==> src/rtl/oled_bus_responder.sv <==
// Device-side emulation of the WEH001602A 8-bit parallel bus: instruction decode,
// 128-byte DDRAM, graphics-mode pixel writes and status/data read-back.
module oled_bus_responder #(
    parameter int BUSY_CYCLES = 16,
    parameter int SYNC_STAGES = 2
) (
    input  logic       clk,
    input  logic       reset,
    input  logic       rs_pin,
    input  logic       read_pin,
    input  logic       enable_pin,
    input  logic [7:0] db_in,
    output logic [7:0] db_out,
    output logic       db_oe,
    input  logic [6:0] rd_addr,
    output logic [7:0] rd_data,
    output logic       display_on,
    output logic       graphics_mode,
    output logic       power_on,
    output logic       pixel_strobe,
    output logic [6:0] pixel_x,
    output logic       pixel_y,
    output logic [7:0] pixel_data,
    output logic       protocol_err
);
    typedef enum logic {ST_IDLE = 1'b0, ST_CLEAR = 1'b1} state_t;

    localparam int            CW        = $clog2(BUSY_CYCLES + 1);
    localparam logic [CW-1:0] BUSY_LOAD = CW'(BUSY_CYCLES);

    logic [SYNC_STAGES-1:0][10:0] sync_q;
    logic       rs_s, rw_s, e_s;
    logic [7:0] db_s;
    logic       e_prev_q, cap_rs_q, cap_rw_q;
    logic [7:0] cap_db_q;

    state_t        state_q, state_d;
    logic [6:0]    fill_q, fill_d, ac_q, ac_d, ac_step;
    logic          id_q, id_d, cg0_q, cg0_d, disp_q, disp_d;
    logic          gfx_q, gfx_d, pwr_q, pwr_d, err_q, err_d;
    logic [CW-1:0] busy_cnt_q, busy_cnt_d;
    logic          pix_stb_q, pix_stb_d, pix_y_q, pix_y_d;
    logic [6:0]    pix_x_q, pix_x_d;
    logic [7:0]    pix_data_q, pix_data_d;
    logic [7:0]    db_out_q, prefetch_q, rd_data_q;
    logic [7:0]    ddram_q [128];

    logic       exec, wr_exec, rd_exec, busy, start_clear;
    logic       fill_we, fill_done, dwr_we, mem_we;
    logic [6:0] mem_addr;
    logic [7:0] mem_wdata;

    assign {rs_s, rw_s, e_s, db_s} = sync_q[SYNC_STAGES-1];
    assign exec        = e_prev_q & ~e_s;
    assign wr_exec     = exec & ~cap_rw_q;
    assign rd_exec     = exec & cap_rw_q;
    assign busy        = (busy_cnt_q != '0) || (state_q == ST_CLEAR);
    assign start_clear = wr_exec & ~busy & ~cap_rs_q & (cap_db_q == 8'h01);
    assign ac_step     = id_q ? ac_q + 7'd1 : ac_q - 7'd1;

    // NOTE: every clocked process uses non-blocking assignments so all flops see pre-edge values.
    always_ff @(posedge clk) begin
        if (reset) begin
            sync_q   <= '0;
            e_prev_q <= 1'b0;
            cap_rs_q <= 1'b0;
            cap_rw_q <= 1'b0;
            cap_db_q <= 8'h00;
        end else begin
            sync_q   <= {sync_q[SYNC_STAGES-2:0], {rs_pin, read_pin, enable_pin, db_in}};
            e_prev_q <= e_s;
            if (e_s) begin
                cap_rs_q <= rs_s;
                cap_rw_q <= rw_s;
                cap_db_q <= db_s;
            end
        end
    end

    // NOTE: each combinational output gets a default first, so no path can infer a latch.
    always_comb begin
        ac_d       = ac_q;
        id_d       = id_q;
        cg0_d      = cg0_q;
        disp_d     = disp_q;
        gfx_d      = gfx_q;
        pwr_d      = pwr_q;
        err_d      = err_q;
        busy_cnt_d = (busy_cnt_q != '0) ? busy_cnt_q - 1'b1 : busy_cnt_q;
        pix_stb_d  = 1'b0;
        pix_x_d    = pix_x_q;
        pix_y_d    = pix_y_q;
        pix_data_d = pix_data_q;
        dwr_we     = 1'b0;
        fill_d     = fill_we ? fill_q + 7'd1 : 7'd0;
        if (wr_exec && busy) begin
            err_d = 1'b1;
        end else if (wr_exec && cap_rs_q) begin
            if (gfx_q) begin
                pix_stb_d  = 1'b1;
                pix_x_d    = ac_q;
                pix_y_d    = cg0_q;
                pix_data_d = cap_db_q;
            end else begin
                dwr_we = 1'b1;
            end
            ac_d       = ac_step;
            busy_cnt_d = BUSY_LOAD;
        end else if (wr_exec) begin
            if (cap_db_q != 8'h00) busy_cnt_d = BUSY_LOAD;
            casez (cap_db_q)
                8'b1???????: ac_d  = cap_db_q[6:0];
                8'b01??????: cg0_d = cap_db_q[0];
                8'b001?????: ;
                8'b0001????: begin
                    gfx_d = cap_db_q[3];
                    pwr_d = cap_db_q[2];
                end
                8'b00001???: disp_d = cap_db_q[2];
                8'b000001??: id_d   = cap_db_q[1];
                8'b0000001?: ac_d   = 7'd0;
                default:     ;
            endcase
        end else if (rd_exec && cap_rs_q) begin
            ac_d = ac_step;
        end
        // The fill's last cell restores the pointer and starts the trailing busy window.
        if (fill_done) begin
            ac_d       = 7'd0;
            id_d       = 1'b1;
            busy_cnt_d = BUSY_LOAD;
        end
    end

    always_ff @(posedge clk) begin
        if (reset) begin
            state_q    <= ST_IDLE;
            fill_q     <= 7'd0;
            ac_q       <= 7'd0;
            id_q       <= 1'b1;
            cg0_q      <= 1'b0;
            disp_q     <= 1'b0;
            gfx_q      <= 1'b0;
            pwr_q      <= 1'b0;
            err_q      <= 1'b0;
            busy_cnt_q <= '0;
            pix_stb_q  <= 1'b0;
            pix_x_q    <= 7'd0;
            pix_y_q    <= 1'b0;
            pix_data_q <= 8'h00;
            db_out_q   <= 8'h00;
        end else begin
            state_q    <= state_d;
            fill_q     <= fill_d;
            ac_q       <= ac_d;
            id_q       <= id_d;
            cg0_q      <= cg0_d;
            disp_q     <= disp_d;
            gfx_q      <= gfx_d;
            pwr_q      <= pwr_d;
            err_q      <= err_d;
            busy_cnt_q <= busy_cnt_d;
            pix_stb_q  <= pix_stb_d;
            pix_x_q    <= pix_x_d;
            pix_y_q    <= pix_y_d;
            pix_data_q <= pix_data_d;
            db_out_q   <= rs_s ? prefetch_q : {busy, ac_q};
        end
    end

    always_comb begin
        state_d = state_q;
        case (state_q)
            ST_IDLE:  if (start_clear) state_d = ST_CLEAR;
            ST_CLEAR: if (fill_q == 7'h7F) state_d = ST_IDLE;
            default:  state_d = ST_IDLE;
        endcase
    end

    always_comb begin
        fill_we   = (state_q == ST_CLEAR);
        fill_done = fill_we && (fill_q == 7'h7F);
        mem_we    = fill_we | dwr_we;
        mem_addr  = fill_we ? fill_q : ac_q;
        mem_wdata = fill_we ? 8'h20 : cap_db_q;
    end

    // NOTE: DDRAM has no reset; contents survive reset, including a partially completed clear.
    always_ff @(posedge clk) begin
        if (mem_we) ddram_q[mem_addr] <= mem_wdata;
        prefetch_q <= ddram_q[ac_q];
        rd_data_q  <= ddram_q[rd_addr];
    end

    assign db_oe         = rw_s & e_s;
    assign db_out        = db_out_q;
    assign rd_data       = rd_data_q;
    assign display_on    = disp_q;
    assign graphics_mode = gfx_q;
    assign power_on      = pwr_q;
    assign pixel_strobe  = pix_stb_q;
    assign pixel_x       = pix_x_q;
    assign pixel_y       = pix_y_q;
    assign pixel_data    = pix_data_q;
    assign protocol_err  = err_q;
endmodule

==> config.mk <==
export PLATFORM = ihp-sg13g2
export DESIGN_NAME = oled_bus_responder
export DESIGN_NICKNAME = d
export VERILOG_FILES = /design/src/rtl/oled_bus_responder.sv
export SDC_FILE = /design/constraint.sdc
export NUM_CORES = 1
export LEC_CHECK = 0
export BUFFER_PORTS_ARGS = -buffer_cell sg13g2_buf_2
export CORE_MARGIN = 20
export CORE_UTILIZATION = 30
export CTS_CLUSTER_SIZE = 4
export DETAILED_ROUTE_END_ITERATION = 8
export GPL_TIMING_DRIVEN = 0
export PLACE_DENSITY = 0.44
export SLEW_MARGIN = 20
export SYNTH_ARGS = -nofsm -noshare
export SYNTH_HDL_FRONTEND = slang
export SYNTH_SLANG_ARGS = --single-unit
export TNS_END_PERCENT = 50
==> constraint.sdc <==
create_clock -name clk -period 2.17 [get_ports clk]
set_input_delay 0.3255 -clock clk [delete_from_list [all_inputs] [get_ports clk]]
set_output_delay 0.3255 -clock clk [all_outputs]
set_load 0.005 [all_outputs]
==> metrics.cfg, run 1 <==
[critical_path]
reg2reg_depth = 12
critPathRequiredTime_ns = 2.35
worst_ep_arrival_time_ns = 2.86
critPathCaptureType = register
critPathKind = register to register
startpoint_type = register
cp_max_fo = 8

[detailed_routing]
wl_mm = 511
drt-pass1-iter-count = 5
drt-vias-per-instance = 7.46
wl_per_cell_um = 78.9
ant_nets = 0
num_vias = 48300
drt_iter0_drc = 5205
drcViolationCount = 0

[cts]
path_clk_slew_ns = 0.02
clockBufferDepth = 4
numCtsBuffers = 362
insertion_delay_ns = 0.47
h-tree-depth = 6
cts_root_buf = buf_16
clkSinkCount = 1124
tritoncts = built

[timing]
drv_fanout = 2
period_minus_slack_ns = 2.68
setup_viol_count_final = 15
max_freq_ghz = 0.373
worst_pin_slew_ns = 0.695
setup_tns_ns = -2.97
hold_viol_final = 0
worst_hold_slack_ns = 0.197
rsz0062_at_grt = yes
worst_slack_ns = -0.509
maxSlewHeadroom_pct = 72.3
drv_slew = 0
finClkSkew_ns = 0.0141
finalCritPeriodShare_pct = 123

[place]
place_hpwl_mm = 394
gp_congestion = 0.602
placed_cells = 5897
io_buffer_count = 49

[yosys]
synthXorXnorAreaFrac_pct = 0.0909
yosys-mux-area-fraction_pct = 36.2
yosysWarnings = 1
synth_top_area_cell = dfrbpq_1
synth_comb_area_leader = multiplexers
ys_types = 35
yosys.area_share.simple_pct = 5.65
synth_top_cells_by_area = dfrbpq_1, mux2_1, mux4_1, buf_8, buf_1
synth_compound_gate_area_share_pct = 2.92
synth_cells = 4410
synth-seq-cells = 1124
syn_area_um2 = 112000
synth.avg_cell_area_um2 = 25.3
synth_seq_area_share_pct = 49.3
yosysTopAreaCellShare_pct = 49.3

[cells_and_area]
nFillCells = 21300
syn_to_final_growth_pct = 34.7
mostFrequentLayoutCells = mux2_1, tiehi, dfrbpq_1, buf_16, mux4_1
drive_above_1_share_pct = 19.3
multi_input_area_um2 = 50300
layout_commonest_cell = mux2_1
nNetsFinal = 6459
regArea_um2 = 55100
fin_util_pct = 40.8
stdcell_count = 6481

[power]
p_total_mw = 67.4
ir_drop_mv = 13.2
cellPowerDensity_nw_per_um2 = 448
p_int_mw = 55.9
p_switching_mw = 11.4
p_clk_share_pct = 54.7
switching_share_pct = 17.0
p_comb_share_pct = 3.4
p_seq_share_pct = 41.9
leakage_nw = 15000

[global_routing]
antenna_found_initial = 13
overflow = 0
grt.total_usage_pct = 15.1
first_global_vias = 45700
grt_max_degree = 17
grt_pass1_wl_mm = 625

[min_path]
hold-path-cell-count = 3
hp-class = primary input to register

[run]
maxCapViolCount = 0

[floorplan]
fp.dieW_um = 650
rows = 160
ios = 58
core-area_um2 = 369000
die_h_um = 650
taps = 0
die_area_um2 = 423000
start_util_pct = 30.3

[run_status]
status = finished, violations left
violations = max-fanout violations, negative setup slack

## metal layers
| layer | global-route usage (%) | routed length, µm |
|---|---|---|
| Metal5 | 1.11 | 12700 |
| Metal4 | 3.08 | 49400 |
| Metal3 | 25.1 | 232000 |
| Metal2 | 31.8 | 217000 |
## worst max-delay path, stage by stage (launching register included)
cell and delay (ns):
dfrbpq_1 0.17, buf_4 0.11, inv_1 0.05, buf_4 0.15, buf_8 0.17, buf_16 0.13
buf_8 0.14, buf_8 0.13, buf_8 0.13, a21oi_2 0.09, o21ai_1 0.43, a22oi_1 0.32
o21ai_1 0.33
## sequential cells by signal (all words and copies together), names as in the netlist, 8 cells and up
signal	flops
prefetch_q	8
ddram_q	1024
cap_db_q	8
sync_q	11
pixel_data	8
db_out	8
rd_data	8
db_s	8
## per-stage QoR
step | setup WS [ns] | instance area (µm²)
detailed placement | -3.84 | 123000
CTS | -0.385 | 148000
finish | -0.509 | 151000
global route | -0.389 | 150000
global placement | -2.29 | 120000
floorplan | 0.381 | 120000
## logic make-up (layout without fill, tap and decap cells)
group / count (synthesis) / count (layout)
flip-flops: 1124 / 1124
buffers and inverters: 576 / 1519
other: 1 / 1129
multiplexers: 1660 / 1660
AND/OR/NAND/NOR: 715 / 715
XOR/XNOR: 7 / 7
AO/OA/AOI/OAI: 327 / 327
## synth_stat cells (all sizes together)
master,n
inv,25
or2,11
xor2,2
mux4,516
buf,551
nand3,48
a22oi,62
nand2,244
or4,4
nor4,11
dfrbpq,1124
nand4,26
nor2b,55
nor3,38
a21o,9
a221oi,29
nand2b,104
mux2,1144
nor2,118
a21oi,103
tiehi,1
or3,2
nand3b,7
and2,36
xnor2,5
and3,5
o21ai,124
and4,6
## cell type report
class	instances	area share, %
Antenna cell	5	0.0181
Buffer	542	6.45
Clock buffer	401	12.1
Inverter	25	0.0976
Multi-Input combinational cell	2709	33.5
Sequential cell	1124	36.6
Tie cell	1124	5.42
Timing Repair Buffer	551	5.89
## power groups by stage
stage | Combinational [mW] | Clock, mW | Sequential [mW]
floorplan | 1.12 | 0 | 28.4
global placement | 1.83 | 0 | 28.4
detailed placement | 2.00 | 0 | 28.4
CTS | 2.17 | 36.6 | 28.2
global route | 2.36 | 37.7 | 28.2
finish | 2.29 | 36.9 | 28.2
## final timing paths
| check | start | end | slack [ns] |
|---|---|---|---|
| setup / recovery | ac_q[3] | prefetch_q[1] | -0.51 |
| setup reg to reg | ac_q[3] | prefetch_q[1] | -0.51 |
| hold / removal | reset | busy_cnt_q[4] | 0.20 |
| hold reg to reg | sync_q[8] | e_s | 0.26 |
## what timing repair did
action / CTS / global route
endpoints found under the setup margin: 1001 / 921
setup buffers: 83 / 93
pin swaps: 70 / 54
resized for setup: 984 / 142
hold buffers: 11 / 0
hold endpoints to repair: 11 / 0
cloned: 0 / 0
(Power assumes the default switching activity.)
==> run 2, diff against run 1 <==
--- a/config.mk
+++ b/config.mk
@@ -12,6 +12,7 @@
 export DETAILED_ROUTE_END_ITERATION = 8
 export GPL_TIMING_DRIVEN = 0
 export PLACE_DENSITY = 0.44
+export RECOVER_POWER = 100
 export SLEW_MARGIN = 20
 export SYNTH_ARGS = -nofsm -noshare
 export SYNTH_HDL_FRONTEND = slang
==> run 2 against run 1 <==
Clock skew up 0.0037 ns. Sequential cell count unchanged. Sequential share of layout area hardly changed. Cell count about the same. Clock power is essentially flat. Total power about the same. First-iteration DRC count is 0.27% lower. Worst setup slack better by 0.0021 ns. Die area did not move. Core utilization about the same. The flow still finishes with violations (max-fanout violations, negative setup slack).
==> metrics.cfg, run 2 (synthesized netlist as in run 1, its figures left out) <==
[cts]
clkSinkCount = 1124
tritoncts = built
h-tree-depth = 6
numCtsBuffers = 362
insertion_delay_ns = 0.47
path_clk_slew_ns = 0.02
clockBufferDepth = 4
cts_root_buf = buf_16

[cells_and_area]
reg_top3 = ddram_q (1024), sync_q (11)
largest_reg_flops = 1024
mostFrequentLayoutCells = mux2_1, tiehi, dfrbpq_1, buf_16, mux4_1
nNetsFinal = 6459
drive_above_1_share_pct = 18.6
syn_to_final_growth_pct = 34.6
largest_register = ddram_q
layout_commonest_cell = mux2_1
design_area_um2 = 150000

[critical_path]
r2r_slack_ns = -0.51
cp_max_fo = 8
r2r_end = prefetch_q[1]
critPathKind = register to register
reg2reg_depth = 12
critPathRequiredTime_ns = 2.35
startpoint_type = register
critPathCaptureType = register
worst_ep_arrival_time_ns = 2.86
reg2reg_from = ac_q[3]

[timing]
max_freq_ghz = 0.374
period_minus_slack_ns = 2.68
maxSlewHeadroom_pct = 71.2
finClkSkew_ns = 0.0178
setup_viol_count_final = 597
worst_pin_slew_ns = 0.722
finalCritPeriodShare_pct = 123
hold_viol_final = 0
drv_fanout = 1
setup_tns_ns = -28.67
rsz0062_at_grt = yes
drv_slew = 0
worst_slack_ns = -0.507

[detailed_routing]
drt-vias-per-instance = 7.50
num_vias = 48600
wl_mm = 511
ant_nets = 0
drcViolationCount = 0
drt_iter0_drc = 5191
wl_metal2_mm = 220
metal3WireLength_mm = 232
highest_layer = Metal5
wl_per_cell_um = 78.9
wl_metal4_mm = 47.1
drt-pass1-iter-count = 5

[power]
cellPowerDensity_nw_per_um2 = 448
leakage_nw = 15000
ir_drop_mv = 13.1

[global_routing]
grt.total_usage_pct = 15.1
first_global_vias = 45700
grt_max_degree = 17
antenna_found_initial = 13
grt_pass1_wl_mm = 625
overflow = 0

[place]
post-place-ws_ns = -3.84
place_hpwl_mm = 394
place_area_um2 = 123000
gp_congestion = 0.602
io_buffer_count = 49

[min_path]
hold-path-cell-count = 3
min_to = protocol_err
hp-class = primary input to register
hold_start = reset

[floorplan]
core-area_um2 = 369000
fp.dieW_um = 650
taps = 0
rows = 160
start_util_pct = 30.3
die_h_um = 650
ios = 58
die_area_um2 = 423000

[run_status]
status = finished, violations left
violations = max-fanout violations, negative setup slack

[run]
maxCapViolCount = 0

run 2: through the flow:
step / util [%] / total power, mW / hold WS [ns] / instances
after floorplan: - / 29.5 / 0.246 / 5533
after global placement: 32.6 / 30.2 / 0.254 / 5582
after detailed placement: 33.2 / 30.4 / 0.252 / 5897
after CTS: 40.2 / 67.0 / 0.0540 / 6387
after global routing: 40.8 / 68.2 / 0.0856 / 6478
final: 40.8 / 67.4 / 0.196 / 6482
run 2: worst max-delay path, stage by stage, from the launching register on:
cell      delay [ns]
dfrbpq_1        0.17
buf_4           0.11
inv_1           0.04
buf_4           0.15
buf_8           0.17
buf_16          0.13
buf_8           0.14
buf_8           0.13
buf_8           0.13
a21oi_2         0.10
o21ai_1         0.43
a22oi_1         0.32
o21ai_1         0.32
run 2: report_power, final:
| group | total [mW] | switching, mW | internal, mW |
|---|---|---|---|
| combinational | 2.29 | 1.32 | 0.971 |
| clock | 36.9 | 10.1 | 26.8 |
| sequential | 28.2 | 0.0200 | 28.2 |
| total | 67.4 | 11.4 | 55.9 |
run 2: how the worst max path moves through the flow:
stage | from | end | slack, ns | cells past startpoint
after CTS | ac_q[0] | prefetch_q[1] | -0.38 | 14
after global placement | rd_addr[1] | rd_data[1] | -2.29 | 8
after detailed placement | ac_q[0] | prefetch_q[1] | -3.84 | 15
final | ac_q[3] | prefetch_q[1] | -0.51 | 12
after global routing | ac_q[0] | prefetch_q[1] | -0.39 | 13
after floorplan | rd_addr[2] | rd_data[3] | 0.38 | 8
run 2: what timing repair did:
item / CTS / global route
endpoints found under the hold margin: 11 / 0
resized for setup: 984 / 142
hold buffers: 11 / 0
setup endpoints to repair: 1001 / 921
setup buffers: 83 / 93
pin swaps: 70 / 54
run 2: cell type report:
class,instances,area (µm²)
Clock buffer,401,18200
Multi-Input combinational cell,2709,50300
Fill cell,21400,219000
Sequential cell,1124,55100
Tie cell,1124,8160
Timing Repair Buffer,551,8790
Buffer,542,9670
Inverter,25,147
Antenna cell,6,32.7
run 2: per-layer routing:
layer   vias to the layer above  track usage [%]
Metal1                    21000                -
Metal2                    24300             31.8
Metal3                     2963             25.1
Metal4                      405             3.08
Metal5                        -             1.11
==> run 3, diff against run 2 <==
--- a/config.mk
+++ b/config.mk
@@ -6,6 +6,7 @@
 export NUM_CORES = 1
 export LEC_CHECK = 0
 export BUFFER_PORTS_ARGS = -buffer_cell sg13g2_buf_2
+export CORE_ASPECT_RATIO = 1.1
 export CORE_MARGIN = 20
 export CORE_UTILIZATION = 30
 export CTS_CLUSTER_SIZE = 4
==> run 3 against run 2 <==
Core utilization is 0.48 points higher. Critical endpoint is now prefetch_q[4]. Via count grew 0.11%. Largest power group unchanged. Cell area grew 1.3%. Fmax increased by 6.7%. Clock power about the same. Sequential cell count unchanged. Die area barely moved. Cell count up 1.2%. Sequential share of layout area fell by 0.47 points. First-iteration DRC count grew 2.4%. The flow still finishes with violations (max-fanout violations, negative setup slack). Wire length up 1.8%. Hold slack better by 0.022 ns.
==> metrics.cfg, run 3 (synthesized netlist as in run 1, its figures left out) <==
[place]
io_buffer_count = 49
place_hpwl_mm = 401
post-place-ws_ns = -3.97
place_area_um2 = 123000
placed_cells = 5897
gp_congestion = 0.579

[global_routing]
grt_max_degree = 17
first_global_vias = 46000
grt.total_usage_pct = 15.5
antenna_found_initial = 26
overflow = 0
grt_pass1_wl_mm = 638

[cells_and_area]
largest_register = ddram_q
drive_above_1_share_pct = 18.6
layout_commonest_cell = mux2_1
regArea_um2 = 55100
multi_input_area_um2 = 50300
nNetsFinal = 6531
mostFrequentLayoutCells = mux2_1, tiehi, dfrbpq_1, buf_16, mux4_1
design_area_um2 = 152000
reg_top3 = ddram_q (1024), sync_q (11)
largest_reg_flops = 1024
nFillCells = 21300
stdcell_count = 6558
syn_to_final_growth_pct = 36.3
fin_util_pct = 41.2

[detailed_routing]
metal3WireLength_mm = 232
wl_metal2_mm = 229
ant_nets = 0
wl_mm = 521
drt-vias-per-instance = 7.42
drt_iter0_drc = 5315
num_vias = 48700
wl_metal4_mm = 52.1
drt-pass1-iter-count = 5
drcViolationCount = 0
wl_per_cell_um = 79.4

[timing]
rsz0062_at_grt = yes
drv_fanout = 3
maxSlewHeadroom_pct = 70.5
max_freq_ghz = 0.399
worst_slack_ns = -0.338
hold_viol_final = 0
finClkSkew_ns = 0.0175
worst_hold_slack_ns = 0.218
finalCritPeriodShare_pct = 116
drv_slew = 0
setup_viol_count_final = 443
period_minus_slack_ns = 2.51
worst_pin_slew_ns = 0.740

[cts]
insertion_delay_ns = 0.47
numCtsBuffers = 362
path_clk_slew_ns = 0.02
clockBufferDepth = 4
tritoncts = built
cts_root_buf = buf_16
h-tree-depth = 6
clkSinkCount = 1124

[floorplan]
start_util_pct = 30.3
ios = 58
rows = 168
die_h_um = 680
taps = 0
core-area_um2 = 369000
fp.dieW_um = 622
die_area_um2 = 423000

[critical_path]
path_buf_inv = 6
cpPeakStageDelay_ns = 0.40
path_delay_family = buffers and inverters
cp_max_fo = 8
crit_chain = buf_1, buf_1, buf_2, inv_1, buf_1, buf_2, a21oi_1, nand4_1, nand3_1, o21ai_1
worst_ep_arrival_time_ns = 2.76
crit_path_frequent_cell = buf_1
critPathKind = register to register
startpoint_type = register
slowest_stage = nand4_1
critPathRequiredTime_ns = 2.42
critPathCaptureType = register

[power]
cellPowerDensity_nw_per_um2 = 443
p_seq_share_pct = 41.8
p_comb_share_pct = 3.6
p_switching_mw = 11.5
leakage_nw = 15000
ir_drop_mv = 17.3
switching_share_pct = 17.0
p_int_mw = 56.0
p_clk_share_pct = 54.6

[run]
maxCapViolCount = 0

[min_path]
hp-class = primary input to register

[run_status]
violations = max-fanout violations, negative setup slack
status = finished, violations left

[run 3: cell types whose count changed in the layout (fill, tap and decap cells not counted), sizes merged]
cell       before   now
antennanp       6    10
buf          1483  1555
[run 3: power groups by stage]
stage	clock, mW	combinational [mW]	sequential (mW)
floorplan	0	1.12	28.4
global placement	0	1.87	28.4
detailed placement	0	2.06	28.4
CTS	36.6	2.34	28.2
global route	37.7	2.49	28.2
finish	36.9	2.42	28.2
[run 3: area by class of cell]
type | count | area share [%]
antenna | 10 | 0.0357
buffer | 537 | 6.56
clock buffer | 401 | 11.9
inverter | 25 | 0.100
multi-input combinational | 2709 | 33.0
sequential | 1124 | 36.1
tie | 1124 | 5.35
timing repair buffer | 628 | 6.85
[run 3: path summary, 6_finish.rpt]
path,start,endpoint,slack (ns),depth (start not counted)
min reg2reg,sync_q[10],rs_s,0.26,1
max,ac_q[6],prefetch_q[4],-0.34,10
min,reset,pixel_x[6],0.22,3
max reg2reg,ac_q[6],prefetch_q[4],-0.34,10
[run 3: repair_timing]
item                       in CTS  in global routing
hold endpoints to repair       11                  0
gates resized for setup      1036                176
setup endpoints to repair    1038                788
hold buffers                   11                  0
pin swaps                      64                 67
setup buffers                 158                102
gates cloned                    0                  0
[run 3: per-layer routing]
| layer | global-route usage (%) | up-vias | share of wire, % |
|---|---|---|---|
| Metal4 | 3.54 | 289 | 10 |
| Metal2 | 33.5 | 24400 | 44 |
| Metal3 | 25.1 | 2881 | 45 |
| Metal1 | - | 21100 | - |
| Metal5 | 0.652 | - | 1.5 |
[run 3: stage by stage]
step           setup TNS [ns]  power [mW]
2_1_floorplan               0        29.5
3_3_place_gp          -157.64        30.3
3_5_place_dp          -606.19        30.5
4_1_cts                 -6.43        67.2
5_1_grt               -183.87        68.3
6_report               -16.64        67.5
[run 3: worst min-delay path: cells and delay by family]
kind                   cells  cell delay, ns
buffers and inverters      2            0.28
AO/OA/AOI/OAI              1            0.05
